--- src/rtl/pic_pkg.sv ---
// Shared definitions for the interrupt acknowledge sequencer: level count, vector width,
// spurious level, FSM state encoding and small level/priority helpers.
package pic_pkg;

    localparam int unsigned NUM_LEVELS     = 8;
    localparam int unsigned VECTOR_WIDTH   = 8;
    localparam logic [2:0]  SPURIOUS_LEVEL = 3'd7;

    typedef enum logic [1:0] {
        StIdle = 2'd0,
        StReq  = 2'd1,
        StAck1 = 2'd2,
        StAck2 = 2'd3
    } ack_state_t;

    // Rotation-relative priority: 0 is highest, the level right after lowest_level.
    function automatic logic [2:0] level_priority(input logic [2:0] level,
                                                  input logic [2:0] lowest_level);
        return level - lowest_level - 3'd1;
    endfunction

    // Encode a one-hot level mask; returns 0 for an all-zero mask.
    function automatic logic [2:0] onehot_to_level(input logic [NUM_LEVELS-1:0] onehot);
        logic [2:0] lvl;
        lvl = 3'd0;
        for (int i = 0; i < NUM_LEVELS; i++) begin
            if (onehot[i]) lvl = 3'(i);
        end
        return lvl;
    endfunction

endpackage

--- src/rtl/interrupt_ack_sequencer_if.sv ---
// Signal bundle between the sequencer and its surroundings (resolver, CPU bus, OCW logic).
// master: the sequencer itself; slave: the environment driving it.
interface interrupt_ack_sequencer_if;
    import pic_pkg::*;

    logic [NUM_LEVELS-1:0]   resolved_interrupt;
    logic                    inta_n;
    logic [4:0]              vector_base;
    logic                    auto_eoi;
    logic                    eoi_strobe;
    logic                    eoi_specific;
    logic                    rotate_on_eoi;
    logic [2:0]              eoi_level;
    logic                    int_out;
    logic [NUM_LEVELS-1:0]   in_service_register;
    logic [NUM_LEVELS-1:0]   highest_level_in_service;
    logic [NUM_LEVELS-1:0]   clear_irr;
    logic [VECTOR_WIDTH-1:0] vector_out;
    logic                    vector_oe;

    modport master (
        input  resolved_interrupt, inta_n, vector_base, auto_eoi,
               eoi_strobe, eoi_specific, rotate_on_eoi, eoi_level,
        output int_out, in_service_register, highest_level_in_service,
               clear_irr, vector_out, vector_oe
    );

    modport slave (
        output resolved_interrupt, inta_n, vector_base, auto_eoi,
               eoi_strobe, eoi_specific, rotate_on_eoi, eoi_level,
        input  int_out, in_service_register, highest_level_in_service,
               clear_irr, vector_out, vector_oe
    );

endinterface

--- src/rtl/isr_priority_finder.sv ---
// Finds the highest-priority set ISR bit under the current rotation and decides whether a
// candidate request outranks every in-service level.
module isr_priority_finder
    import pic_pkg::*;
(
    input  logic [NUM_LEVELS-1:0] isr,
    input  logic [2:0]            lowest_level,
    input  logic [NUM_LEVELS-1:0] candidate,
    output logic                  isr_any,
    output logic [2:0]            highest_level,
    output logic                  candidate_wins
);

    logic [2:0] lvl;
    logic [2:0] cand_level;

    // Walk from lowest to highest priority so the last hit is the highest-priority bit.
    always_comb begin
        highest_level = 3'd0;
        lvl           = 3'd0;
        for (int p = NUM_LEVELS - 1; p >= 0; p--) begin
            lvl = lowest_level + 3'(p) + 3'd1;
            if (isr[lvl]) highest_level = lvl;
        end
    end

    // Candidate must be strictly higher than every set ISR bit.
    always_comb begin
        isr_any        = |isr;
        cand_level     = onehot_to_level(candidate);
        candidate_wins = (|candidate) &&
                         (!isr_any ||
                          (level_priority(cand_level, lowest_level) <
                           level_priority(highest_level, lowest_level)));
    end

endmodule

--- src/rtl/interrupt_ack_sequencer.sv ---
// 8259-style interrupt acknowledge sequencer: raises INT, runs the two-pulse INTA cycle,
// drives the vector, and maintains ISR and rotation state under EOI commands.
// Optional auto-EOI is compiled in only when PIC_AUTO_EOI_EN is defined.
module interrupt_ack_sequencer #(
    parameter int unsigned NUM_LEVELS = 8
) (
    input logic                        clk,
    input logic                        rst_n,
    interrupt_ack_sequencer_if.master  bus
);
    import pic_pkg::*;

    if (NUM_LEVELS != 8) begin : g_num_levels_check
        $error("interrupt_ack_sequencer supports only NUM_LEVELS == 8");
    end

    ack_state_t  state_q;
    logic        inta_q;
    logic        int_out_q;
    logic [7:0]  isr_q;
    logic [2:0]  lowest_q;
    logic [7:0]  clear_irr_q;
    logic [7:0]  vector_out_q;
    logic        vector_oe_q;
    logic [2:0]  level_q;
    logic        spurious_q;

    logic        inta_fall;
    logic        inta_rise;
    logic        isr_any;
    logic [2:0]  highest_level;
    logic        candidate_wins;
    logic [2:0]  eoi_target;
    logic [7:0]  eoi_clr_mask;
    logic        eoi_rotate;
    logic [7:0]  ack_set_mask;
    logic        auto_clear;
    logic [7:0]  auto_clr_mask;
    logic        auto_rotate;

    assign inta_fall = inta_q & ~bus.inta_n;
    assign inta_rise = ~inta_q & bus.inta_n;

    isr_priority_finder u_finder (
        .isr            (isr_q),
        .lowest_level   (lowest_q),
        .candidate      (bus.resolved_interrupt),
        .isr_any        (isr_any),
        .highest_level  (highest_level),
        .candidate_wins (candidate_wins)
    );

`ifdef PIC_AUTO_EOI_EN
    assign auto_clear = (state_q == StAck2) && inta_rise && bus.auto_eoi && !spurious_q;
`else
    logic unused_auto;
    assign unused_auto = bus.auto_eoi ^ spurious_q;
    assign auto_clear  = 1'b0;
`endif
    assign auto_clr_mask = auto_clear ? (8'b1 << level_q) : 8'b0;
    assign auto_rotate   = auto_clear && bus.rotate_on_eoi;

    // EOI command decode; an empty ISR makes any EOI a no-op.
    always_comb begin
        eoi_target   = 3'd0;
        eoi_clr_mask = 8'b0;
        eoi_rotate   = 1'b0;
        if (bus.eoi_strobe && isr_any) begin
            eoi_target   = bus.eoi_specific ? bus.eoi_level : highest_level;
            eoi_clr_mask = 8'b1 << eoi_target;
            eoi_rotate   = bus.rotate_on_eoi;
        end
    end

    // Non-spurious first INTA sets the acknowledged bit.
    always_comb begin
        ack_set_mask = 8'b0;
        if (state_q == StReq && inta_fall) ack_set_mask = bus.resolved_interrupt;
    end

    // Acknowledge FSM with registered outputs, ISR and rotation state.
    always_ff @(posedge clk) begin
        if (!rst_n) begin
            state_q      <= StIdle;
            inta_q       <= 1'b1;
            int_out_q    <= 1'b0;
            isr_q        <= 8'b0;
            lowest_q     <= SPURIOUS_LEVEL;
            clear_irr_q  <= 8'b0;
            vector_out_q <= 8'b0;
            vector_oe_q  <= 1'b0;
            level_q      <= 3'd0;
            spurious_q   <= 1'b0;
        end else begin
            inta_q      <= bus.inta_n;
            clear_irr_q <= 8'b0;
            // Set wins over a clear of the same bit.
            isr_q       <= (isr_q & ~(eoi_clr_mask | auto_clr_mask)) | ack_set_mask;
            if (eoi_rotate) begin
                lowest_q <= eoi_target;
            end else if (auto_rotate) begin
                lowest_q <= level_q;
            end

            unique case (state_q)
                StIdle: begin
                    if (candidate_wins) begin
                        state_q   <= StReq;
                        int_out_q <= 1'b1;
                    end
                end
                StReq: begin
                    if (inta_fall) begin
                        int_out_q <= 1'b0;
                        state_q   <= StAck1;
                        if (|bus.resolved_interrupt) begin
                            level_q     <= onehot_to_level(bus.resolved_interrupt);
                            spurious_q  <= 1'b0;
                            clear_irr_q <= bus.resolved_interrupt;
                        end else begin
                            level_q    <= SPURIOUS_LEVEL;
                            spurious_q <= 1'b1;
                        end
                    end
                end
                StAck1: begin
                    if (inta_fall) begin
                        vector_out_q <= {bus.vector_base, level_q};
                        vector_oe_q  <= 1'b1;
                        state_q      <= StAck2;
                    end
                end
                StAck2: begin
                    if (inta_rise) begin
                        vector_oe_q <= 1'b0;
                        state_q     <= StIdle;
                    end
                end
                default: state_q <= StIdle;
            endcase
        end
    end

    assign bus.int_out                  = int_out_q;
    assign bus.in_service_register      = isr_q;
    assign bus.highest_level_in_service = 8'b1 << lowest_q;
    assign bus.clear_irr                = clear_irr_q;
    assign bus.vector_out               = vector_out_q;
    assign bus.vector_oe                = vector_oe_q;

endmodule

--- src/flat_wrapper.sv ---
// flat-port wrapper written by rule: the top's interface ports become plain ports
module interrupt_ack_sequencer_flat import pic_pkg::*;
#(
    parameter int unsigned NUM_LEVELS = 8
)
  (clk, rst_n, bus_resolved_interrupt, bus_inta_n, bus_vector_base, bus_auto_eoi, bus_eoi_strobe, bus_eoi_specific, bus_rotate_on_eoi, bus_eoi_level, bus_int_out, bus_in_service_register, bus_highest_level_in_service, bus_clear_irr, bus_vector_out, bus_vector_oe);
  interrupt_ack_sequencer_if bus_i ();
  input logic clk;
  input logic rst_n;
  input wire logic [$bits(bus_i.resolved_interrupt)-1:0] bus_resolved_interrupt;
  input wire logic [$bits(bus_i.inta_n)-1:0] bus_inta_n;
  input wire logic [$bits(bus_i.vector_base)-1:0] bus_vector_base;
  input wire logic [$bits(bus_i.auto_eoi)-1:0] bus_auto_eoi;
  input wire logic [$bits(bus_i.eoi_strobe)-1:0] bus_eoi_strobe;
  input wire logic [$bits(bus_i.eoi_specific)-1:0] bus_eoi_specific;
  input wire logic [$bits(bus_i.rotate_on_eoi)-1:0] bus_rotate_on_eoi;
  input wire logic [$bits(bus_i.eoi_level)-1:0] bus_eoi_level;
  output wire logic [$bits(bus_i.int_out)-1:0] bus_int_out;
  output wire logic [$bits(bus_i.in_service_register)-1:0] bus_in_service_register;
  output wire logic [$bits(bus_i.highest_level_in_service)-1:0] bus_highest_level_in_service;
  output wire logic [$bits(bus_i.clear_irr)-1:0] bus_clear_irr;
  output wire logic [$bits(bus_i.vector_out)-1:0] bus_vector_out;
  output wire logic [$bits(bus_i.vector_oe)-1:0] bus_vector_oe;
  assign bus_i.resolved_interrupt = bus_resolved_interrupt;
  assign bus_i.inta_n = bus_inta_n;
  assign bus_i.vector_base = bus_vector_base;
  assign bus_i.auto_eoi = bus_auto_eoi;
  assign bus_i.eoi_strobe = bus_eoi_strobe;
  assign bus_i.eoi_specific = bus_eoi_specific;
  assign bus_i.rotate_on_eoi = bus_rotate_on_eoi;
  assign bus_i.eoi_level = bus_eoi_level;
  assign bus_int_out = bus_i.int_out;
  assign bus_in_service_register = bus_i.in_service_register;
  assign bus_highest_level_in_service = bus_i.highest_level_in_service;
  assign bus_clear_irr = bus_i.clear_irr;
  assign bus_vector_out = bus_i.vector_out;
  assign bus_vector_oe = bus_i.vector_oe;
  interrupt_ack_sequencer #(.NUM_LEVELS(NUM_LEVELS)) u_core (.clk(clk), .rst_n(rst_n), .bus(bus_i));
endmodule
--- config.mk ---
export PLATFORM = asap7
export DESIGN_NAME = interrupt_ack_sequencer_flat
export DESIGN_NICKNAME = d
export VERILOG_FILES = /design/src/rtl/pic_pkg.sv /design/src/rtl/interrupt_ack_sequencer_if.sv /design/src/rtl/isr_priority_finder.sv /design/src/rtl/interrupt_ack_sequencer.sv /design/src/flat_wrapper.sv
export SDC_FILE = /design/constraint.sdc
export NUM_CORES = 1
export LEC_CHECK = 0
export BUFFER_PORTS_ARGS = -buffer_cell BUFx2_ASAP7_75t_R
export CORE_MARGIN = 1
export CORE_UTILIZATION = 50
export CORNER = BC
export DETAILED_ROUTE_END_ITERATION = 8
export GPL_ROUTABILITY_DRIVEN = 0
export PLACE_DENSITY = 0.73
export SETUP_SLACK_MARGIN = 10.0
export SLEW_MARGIN = 20
export SYNTH_ARGS = -nofsm -noshare
export SYNTH_HDL_FRONTEND = slang
export SYNTH_SLANG_ARGS = --single-unit
--- constraint.sdc ---
# times in ps, capacitances in fF
create_clock -name clk -period 740 [get_ports clk]
set_clock_uncertainty 15 [all_clocks]
set_input_delay 148 -clock clk [delete_from_list [all_inputs] [get_ports clk]]
set_output_delay 148 -clock clk [all_outputs]
set_load 5 [all_outputs]
# After elaboration in Yosys (flattened, before gate mapping)
# Index checks and enable logic that the tools add are counted.
# totals
ff_bits	35
elab_cells	117
out_inout_bits	34
# op_classes
magnitude_cmp	9
reduce_logical	16
bitwise	7
n_eq_ne	7
mux	49
n_addsub	18
shifts	2
# op_table
operator	n
$mux 3	16
$lt 3x4->1 const B	8
$add 3x1->3 const B	8
$bmux 1 s3	8
$mux 8	2
$reduce_or 8->1	2
$shl 1x3->8 const A	2
$mux 1	14
$add 3x3->3 const B	4
$mux 2	6
$and 8x8->8	1
$ne 2x1->1 const B	4
$not 8->8	1
$or 8x8->8	1
$pmux 2 s4	1
$reduce_and 4->1	2
$add 3x2->3 const B	2
$reduce_and 3->1	2
$sub 3x1->3 const B	2
$sub 3x3->3	2
$eq 2x2->1 const B	2
$pmux 1 s2	2
$reduce_and 2->1	2
$reduce_bool 2->1	2
other kinds (8)	12

# Logic depth before layout (Yosys ltp)
# Gate-level depths: netlist (run 1).
# depth
ltp_word	19
ltp_mapped	17

# By module
# A second synthesis (run 1) with hierarchy kept.
# unflattened
hier_cells	358
hier_area_um2	41.538
# modules_own_cells
mod	cells_each	seq_area_each_um2	n_inst	area_each_um2
interrupt_ack_sequencer	201	10.206	1	24.494
isr_priority_finder	157	0.000	1	17.044

# Least setup slack after synthesis (run 1)
# Ideal clock, no wire load.
# synth_path
kind	flip-flop to flip-flop
startpoint	register u_core.lowest_q[1]
endpoint	register u_core.int_out_q (netlist: u_core.bus.int_out)
t_required_ps	709.8
arrival_time_ps	404.1
path_slack_ps	305.7
n_path_buf	2
path_stages_with_launch	16
cell_sequence	DFFHQNx1 > BUFx6f > BUFx12f > NAND2x1 > OA211x2 > OR3x1 > AO221x1 > AO221x1 > AND4x1 > OR5x1 > NAND2x1 > FAx1 > OA211x2 > AOI21x1 > OA31x2 > OA211x2
# synth_via
elab_chain_len	19
word_cells_on_any_way	47
classes_between	add/sub (18); order compare (1); eq/ne (1); mux (24); reduce/logical (3)
# synth_lines
element	line	text
from (decl)	interrupt_ack_sequencer.sv:21	logic [2:0] lowest_q;
from (signal assigned)	interrupt_ack_sequencer.sv:100	lowest_q <= eoi_target;
from (signal assigned)	interrupt_ack_sequencer.sv:102	lowest_q <= level_q;
$add 3x3->3	isr_priority_finder.sv:22	lvl = lowest_level + 3'(p) + 3'd1;
$add 3x1->3	isr_priority_finder.sv:22	
$bmux 1 s3	isr_priority_finder.sv:23	if (isr[lvl]) highest_level = lvl;
$mux 1 (implied by the code)	isr_priority_finder.sv:23	
$mux 3 (8 in a row)	isr_priority_finder.sv:23	
$sub 3x3->3	pic_pkg.sv:19	return level - lowest_level - 3'd1;
$sub 3x1->3	pic_pkg.sv:19	
$lt 3x3->1 *	isr_priority_finder.sv:33	(level_priority(cand_level, lowest_level) <
$logic_or 1x1->1 *	isr_priority_finder.sv:32	(!isr_any ||
$logic_and 1x1->1 *	isr_priority_finder.sv:31	candidate_wins = (|candidate) &&
$ne 2x1->1 (no source line) *	-	
$reduce_and 3->1 (no source line) *	-	
to (signal assigned)	interrupt_ack_sequencer.sv:86	int_out_q <= 1'b0;
to (signal assigned)	interrupt_ack_sequencer.sv:109	int_out_q <= 1'b1;
to (signal assigned)	interrupt_ack_sequencer.sv:114	int_out_q <= 1'b0;
to (decl)	interrupt_ack_sequencer.sv:19	logic int_out_q;
# Mark *: on every way between the ends. The rest lies on a longest branch, timed or not. The select of a mux whose other input is x is not followed.
# A chain may end at the register's enable or synchronous reset.

# Final worst setup path (run 1)
# layout_path
startpoint	register u_core.lowest_q[0]
endpoint	register u_core.int_out_q (netlist: u_core.bus.int_out)
# Same word-level chain as after synthesis.

==> flow_metrics.tcl, run 1 <==
set metrics [dict create \
    tns_ps 0 \
    first_pass_iters 3 \
    area_delta_synth_final_pct 13.2 \
    start_kind "register" \
    finalCoreUtilization_pct 58.3 \
    cts_inserted_buffers 5 \
    clk_pin_slew_ps 23 \
    fin_nets 407 \
    die_w_um 10.8 \
    slew_viol_final 0 \
    wl_um 802 \
    die_area_sq_um 117 \
    cts_tree "built" \
    syn-num-nets 361 \
    die_y_um 10.8 \
    seq_area_frac_synth_pct 26.2 \
    placed_area_sq_um 43.3 \
    cp_slowest_cell "DFFHQNx1" \
    peakVddDrop_mv 1.73 \
    wl_per_cell_um 1.80 \
    syn_inst 336 \
    critPathArrivalTime_ps 567 \
    final-hold-violation-count 0 \
    design_area_sq_um 44.0 \
    worstMarginPinSlew_ps 176 \
    drive_gt1_share_pct 41.6 \
    fmax_mhz 1810 \
    status "completed" \
    drc_errors 0 \
    ctsHoldBuffers 0 \
    finalCriticalPeriod_ps 551 \
    final.period_utilization_pct 74.5 \
    startpoint "u_core.lowest_q[0]" \
    postSynthAreaPerCell_sq_um 0.116 \
    initial_core_util_pct 51.5 \
    grt_start_max_net_pins 33 \
    place_hpwl_um 633 \
    grt.overflow.total 0 \
    post_drt_via_cell_ratio 6.91 \
    crit_fanout 26 \
    worst_hold_slack_ps 35.5 \
    place.port_buffers 55 \
    rsz0062_at_grt "no" \
    cp-end-kind "register" \
    power_leakage_uw 0.0309 \
    worstHoldStart "u_core.level_q[1]" \
    relSlewSlack_pct 44.9 \
    core-area_sq_um 75.6 \
    hp-class "reg -> reg" \
    clock_path_buffers 2 \
    power.total_uw 386 \
    setup_violations 0 \
    route.antenna.remaining_nets 0 \
    critical_path.most_common_cell "OA211x2" \
    drv_cap 0 \
    slowest_delay_ps 93 \
    numClockSinks 35 \
    cts_setup_buffers 0 \
    htree_levels 2 \
    ys_seq_elements 35 \
    path_cells "INVx1, OA211x2, OR3x1, AO221x1, AO221x1, AND4x1, OR5x1, NAND2x1, FAx1, OA211x2, AOI21x1, OA31x2, OA211x2" \
    vias 3084 \
    netlist_area_sq_um 38.9 \
    grt_pass1_wl_um 1270 \
    rows 32 \
    yosys_warnings 1 \
    critPathRequiredTime_ps 756 \
    cts-root-buf "BUFx2" \
    insertion_delay_ps 38 \
    antennaDiodeCount 0 \
    r2r_setup_slack_ps 189 \
    r2r-start "u_core.lowest_q[0]" \
    cts_resized 0 \
    ios 57 \
    critical_path_class "reg -> reg" \
    grt.total_usage_pct 8.53 \
    fillCellCount 459 \
    synth_cell_types 32 \
    first_iter_violations 124 \
    grt_pass1_vias 2847 \
    p_per_area_nw_per_um2 8770 \
]
==> sequential cells by signal, summed over array words and instances (netlist names) <==
| name | flops |
|---|---|
| u_core.bus.in_service_register | 8 |
| u_core.state_q | 2 |
| u_core.bus.vector_oe | 1 |
| u_core.bus.clear_irr | 8 |
| u_core.lowest_q | 3 |
| u_core.bus.vector_out | 8 |
| u_core.level_q | 3 |
| u_core.bus.int_out | 1 |
| u_core.inta_q | 1 |
==> cell usage in the layout, fill, tap and decap left out, drive strengths merged <==
cell type and count:
AND2 9, AND3 18, AND4 3, AO21 25, AO211 1, AO221 5, AO31 2, AO32 1
AOI21 7, AOI22 3, BUF 63, DFFHQN 35, FA 2, INV 49, NAND2 26, NAND3 4
NOR2 14, NOR3 2, OA21 15, OA211 39, OA222 1, OA31 2, OAI21 1, OR2 17
OR3 20, OR4 6, OR5 2, XNOR2 9, XOR2 1
==> worst max-delay path: cells and delay by family, from the launching register on <==
family | cells | cell delay, ps
buffers and inverters | 1 | 66
DFF | 1 | 93
adders and majority gates | 1 | 62
and+or+nand+nor | 4 | 99
AOI/OAI and AO/OA | 7 | 202
==> logic make-up (layout without fill, tap and decap cells) <==
kind of cell,after synthesis,after routing,share of synthesized area (%)
adders and majority gates,2,2,1.05
DFF,35,35,26.2
buffers and inverters,66,112,9.48
AOI/OAI and AO/OA,102,102,30.3
xor gates and xnor gates,10,10,4.12
and+or+nand+nor,121,121,28.8
==> report_power, final <==
part,switching [uW],total (uW),internal (uW)
logic,126,243,117
registers,12.4,98.4,86.0
clock network,23.1,44.5,21.4
==> cells in the mapped netlist <==
library cell	instances	area share, %
NAND2x1	26	5.8
BUFx6f	1	0.37
FAx1	2	1.0
AO211x2	1	0.60
AOI21x1	7	2.1
OR2x2	17	3.8
DFFHQNx1	35	26
AO31x2	2	1.2
OA222x2	1	0.45
XOR2x2	1	0.41
OA211x2	39	12
INVx1	49	5.5
AO21x1	25	5.6
OR5x1	2	0.60
OR3x1	20	4.5
OA31x2	2	1.1
XNOR2x2	9	3.7
OA21x2	15	3.9
AND3x1	18	4.0
NOR3x1	2	0.82
NOR2x1	14	3.1
AND4x1	3	0.79
OAI21x1	1	0.30
BUFx3	3	0.67
OR4x1	6	1.6
AO32x1	1	0.30
AO221x1	5	1.9
BUFx12f	1	0.67
AND2x2	9	2.0
BUFx2	12	2.2
NAND3x1	4	1.6
AOI22x1	3	1.1
==> cell type report <==
type | instances | area, sq um | share of cell area, %
multi-input cells | 235 | 25.0 | 56.8
flip-flops and latches | 35 | 10.2 | 23.2
repair buffers | 56 | 4.10 | 9.30
inverters | 49 | 2.14 | 4.87
well taps | 64 | 1.87 | 4.24
clock buffers | 7 | 0.714 | 1.62
==> through the flow <==
stage                     setup WS (ps)  std cells
after floorplan                     306        336
after global placement              197        439
final                               189        446
after global routing                173        446
after CTS                           197        446
after detailed placement            195        439
==> per-layer routing <==
layer	up-vias	track usage, %	wire length [um]
M7	-	0	0
M6	0	0	0
M5	0	1.96	24
M4	35	3.71	97
M3	187	16.7	375
M2	1602	19.1	304
M1	1260	-	-
==> final timing paths <==
| kind | cells past startpoint | endpoint |
|---|---|---|
| max | 13 | u_core.bus.int_out |
| min | 2 | u_core.bus.vector_out[1] |
| max reg2reg | 13 | u_core.bus.int_out |
| min reg2reg | 2 | u_core.bus.vector_out[1] |
Note: power is estimated with default switching activity, not from simulation.
==> run 2, diff against run 1 <==
- PLACE_DENSITY: 0.73 -> 0.76
- clock period: 740 -> 470 ps (I/O delays scaled with it)
==> flow_metrics.tcl, run 2 (same netlist as run 1, synthesis figures left out) <==
set metrics [dict create \
    status "completed" \
    cts-root-buf "BUFx2" \
    insertion_delay_ps 38 \
    drv_cap 0 \
    path_cells "INVx1, OA211x2, OR3x1, AO221x1, AO221x1, AND4x1, OR5x1, NAND2x1, FAx1, BUFx3, NAND2x1, OA211x2, OA31x2, OA211x2" \
    cts_tree "built" \
    rsz0062_at_grt "no" \
    final_common_cell "BUFx2" \
    post_drt_via_cell_ratio 7.13 \
    p_per_area_nw_per_um2 13900 \
    cts_resized 0 \
    ctsHoldBuffers 0 \
    cp_slowest_cell "DFFHQNx1" \
    holdPathStages 2 \
    crit_family "compound AO/OA/AOI/OAI gates" \
    vias 3221 \
    grt_pass1_vias 2912 \
    antennaDiodeCount 0 \
    worstMarginPinSlew_ps 70.0 \
    power.total_uw 619 \
    drive_gt1_share_pct 42.5 \
    setup_violations 0 \
    grt.total_usage_pct 8.51 \
    critPathRequiredTime_ps 486 \
    cts_setup_buffers 0 \
    final_cell_mix "BUFx2 (60), INVx1 (49), OA211x2 (39), DFFHQNx1 (35), NAND2x1 (26)" \
    power_leakage_uw 0.0316 \
    die_w_um 10.8 \
    final-hold-violation-count 0 \
    cp.depth 14 \
    grt_start_max_net_pins 33 \
    place_hpwl_um 647 \
    initial_core_util_pct 51.5 \
    wl_um 802 \
    route.antenna.remaining_nets 0 \
    r2r_end "u_core.bus.int_out" \
    placed_area_sq_um 43.9 \
    clk_pin_slew_ps 24 \
    first_pass_iters 4 \
    wl_per_cell_um 1.77 \
    crit_fanout 13 \
    hp-class "reg -> reg" \
    finalCriticalPeriod_ps 433 \
    tns_ps 0 \
    fmax_mhz 2310 \
    start_kind "register" \
    finalWorstSetupSlack_ps 36.8 \
    area_delta_synth_final_pct 14.7 \
    hold_end "u_core.bus.vector_out[0]" \
    dp_cells 445 \
    design_area_sq_um 44.6 \
    worstHoldStart "u_core.level_q[0]" \
    slowest_delay_ps 65 \
    place.port_buffers 55 \
    drc_errors 0 \
    r2r_setup_slack_ps 37 \
    relSlewSlack_pct 78.1 \
    core-area_sq_um 75.6 \
    critical_path_class "reg -> reg" \
    ff2ff_path_depth 14 \
    grt.busiest_layer "M2" \
    final.period_utilization_pct 92.2 \
    slew_viol_final 0 \
    die_y_um 10.8 \
    cts_inserted_buffers 5 \
    die_area_sq_um 117 \
    clock_path_buffers 2 \
    first_iter_violations 88 \
    critPathArrivalTime_ps 449 \
    grt.overflow.total 0 \
    peakVddDrop_mv 2.62 \
    r2r-start "u_core.lowest_q[0]" \
    place_worst_setup_slack_ps 38.4 \
    critical_path.most_common_cell "OA211x2" \
    m2_usage_pct 19.8 \
    grt.m4_usage_pct 3.46 \
    numClockSinks 35 \
    final_cells 452 \
    fin_nets 413 \
    startpoint "u_core.lowest_q[0]" \
    htree_levels 2 \
    rows 32 \
    cp-end-kind "register" \
    use_m3_pct 16.4 \
    ios 57 \
    grt_pass1_wl_um 1280 \
    cp_num_buf_inv 2 \
]
==> run 2: worst max-delay path by stage <==
stage                         end  slack [ps]
2_1_floorplan  u_core.bus.int_out          36
3_3_place_gp   u_core.bus.int_out          41
3_5_place_dp   u_core.bus.int_out          38
4_1_cts        u_core.bus.int_out          39
5_1_grt        u_core.bus.int_out          24
6_report       u_core.bus.int_out          37
==> run 2: worst min-delay path, delay by kind of cell (launching register included) <==
family	cells	cell delay, ps
flip-flops	1	37
AO/OA/AOI/OAI	1	21
buffers and inverters	1	7
==> run 2: routing by layer <==
metal  share of wire (%)  routed length [um]
M2                    38                 306
M4                    12                  96
M6                     0                   0
M5                   2.7                  22
M7                     0                   0
M3                    47                 376
==> run 2: final cells by class <==
class	instances	area, sq um
Fill cell	430	31.0
Multi-Input combinational cell	235	25.0
Sequential cell	35	10.2
Timing Repair Buffer	62	4.68
Inverter	49	2.14
Tap cell	64	1.87
Clock buffer	7	0.714
==> run 2: power by group <==
part	switching (uW)	internal (uW)
clock network	36.8	33.8
logic	212	191
registers	9.75	135
==> run 2: stage by stage <==
| stage | utilization [%] | hold slack [ps] |
|---|---|---|
| after floorplan | - | 33.4 |
| final | 59.0 | 34.5 |
| after detailed placement | 58.1 | 36.2 |
| after global placement | 58.1 | 36.1 |
| after CTS | 59.0 | 35.5 |
| after global routing | 59.0 | 36.0 |
==> run 3, diff against run 2 <==
- CTS_BUF_LIST: unset -> BUFx4_ASAP7_75t_R
==> flow_metrics.tcl, run 3 (same netlist as run 1, synthesis figures left out) <==
set metrics [dict create \
    wl_per_cell_um 1.76 \
    cp-end-kind "register" \
    drv_cap 0 \
    grt_pass1_wl_um 1270 \
    start_kind "register" \
    grt.overflow.total 0 \
    place.port_buffers 55 \
    die_y_um 10.8 \
    antennaDiodeCount 0 \
    cts_inserted_buffers 5 \
    critical_path_class "reg -> reg" \
    power.total_uw 613 \
    die_w_um 10.8 \
    wl_m2_um 299 \
    hp-class "reg -> reg" \
    vias 3200 \
    clk_pin_slew_ps 16 \
    route.antenna.remaining_nets 0 \
    cts-root-buf "BUFx4" \
    area_delta_synth_final_pct 14.5 \
    final-hold-violation-count 0 \
    numClockSinks 35 \
    drc_errors 0 \
    initial_core_util_pct 51.5 \
    rows 32 \
    wl_um 797 \
    insertion_delay_ps 41 \
    tns_ps 0 \
    final.period_utilization_pct 92.0 \
    drive_gt1_share_pct 42.5 \
    place_hpwl_um 647 \
    grt_pass1_vias 2905 \
    grt_start_max_net_pins 33 \
    first_pass_iters 4 \
    p_per_area_nw_per_um2 13800 \
    grt.total_usage_pct 8.44 \
    relSlewSlack_pct 76.5 \
    first_iter_violations 76 \
    rsz0062_at_grt "no" \
    core-area_sq_um 75.6 \
    final_common_cell "BUFx2" \
    fmax_mhz 2310 \
    clock_path_buffers 2 \
    finalCriticalPeriod_ps 432 \
    power_leakage_uw 0.0316 \
    startpoint "u_core.lowest_q[0]" \
    status "completed" \
    cts_setup_buffers 0 \
    setup_violations 0 \
    cts_resized 0 \
    worstMarginPinSlew_ps 75.2 \
    crit_fanout 13 \
    critPathRequiredTime_ps 489 \
    post_drt_via_cell_ratio 7.08 \
    ctsHoldBuffers 0 \
    ios 57 \
    wl_m4_um 100 \
    fin_nets 413 \
    fillCellCount 427 \
    r2r-start "u_core.lowest_q[0]" \
    critPathArrivalTime_ps 451 \
    m3_length_um 373 \
    slew_viol_final 0 \
    htree_levels 2 \
    die_area_sq_um 117 \
    cts_tree "built" \
    peakVddDrop_mv 3.06 \
    final_cell_mix "BUFx2 (55), INVx1 (49), OA211x2 (39), DFFHQNx1 (35), NAND2x1 (26)" \
    worstHoldStart "u_core.level_q[0]" \
]
-- run 3: worst paths after layout --
kind / to / slack, ps / cells after the start
max: u_core.bus.int_out / 38 / 14
min: u_core.bus.vector_out[0] / 36 / 2
max reg2reg: u_core.bus.int_out / 38 / 14
min reg2reg: u_core.bus.vector_out[0] / 36 / 2
-- run 3: area by class of cell --
| class | instances | area [sq um] | area share (%) |
|---|---|---|---|
| multi-input cells | 235 | 25.0 | 56.2 |
| flip-flops and latches | 35 | 10.2 | 22.9 |
| repair buffers | 62 | 4.68 | 10.5 |
| inverters | 49 | 2.14 | 4.81 |
| well taps | 64 | 1.87 | 4.19 |
| clock buffers | 5 | 0.510 | 1.15 |
| clock inverters | 2 | 0.117 | 0.262 |
-- run 3: worst max-delay path, stage by stage, from the launching register on --
cell and delay, ps:
DFFHQNx1 63, INVx1 26, OA211x2 42, OR3x1 28, AO221x1 25, AO221x1 22, AND4x1 13, OR5x1 37
NAND2x1 18, FAx1 40, BUFx3 21, NAND2x1 8, OA211x2 22, OA31x2 21, OA211x2 19
-- run 3: power breakdown --
part           total, uW  internal (uW)  switching, uW
Combinational        403            191            212
Sequential           146            136           9.76
Clock               64.0           26.9           37.0
Total                613            354            259
-- run 3: stage by stage --
stage	area, sq um	setup slack [ps]	hold WS, ps	utilization, %	cells
after floorplan	38.9	35.7	33.4	-	336
after global placement	43.9	40.9	36.1	58.1	445
after detailed placement	43.9	38.4	36.2	58.1	445
after CTS	44.5	40.7	36.0	58.9	452
after global routing	44.5	25.5	36.7	58.9	452
final	44.5	37.7	35.5	58.9	452
-- run 3: per-layer routing --
metal | share of wire [%] | global-route usage (%) | vias to the layer above
M4 | 13 | 3.57 | 30
M3 | 47 | 16.3 | 207
M6 | 0 | 0 | 0
M5 | 2.9 | 1.48 | 0
M2 | 38 | 19.7 | 1691
M7 | 0 | 0 | -
M1 | - | - | 1272
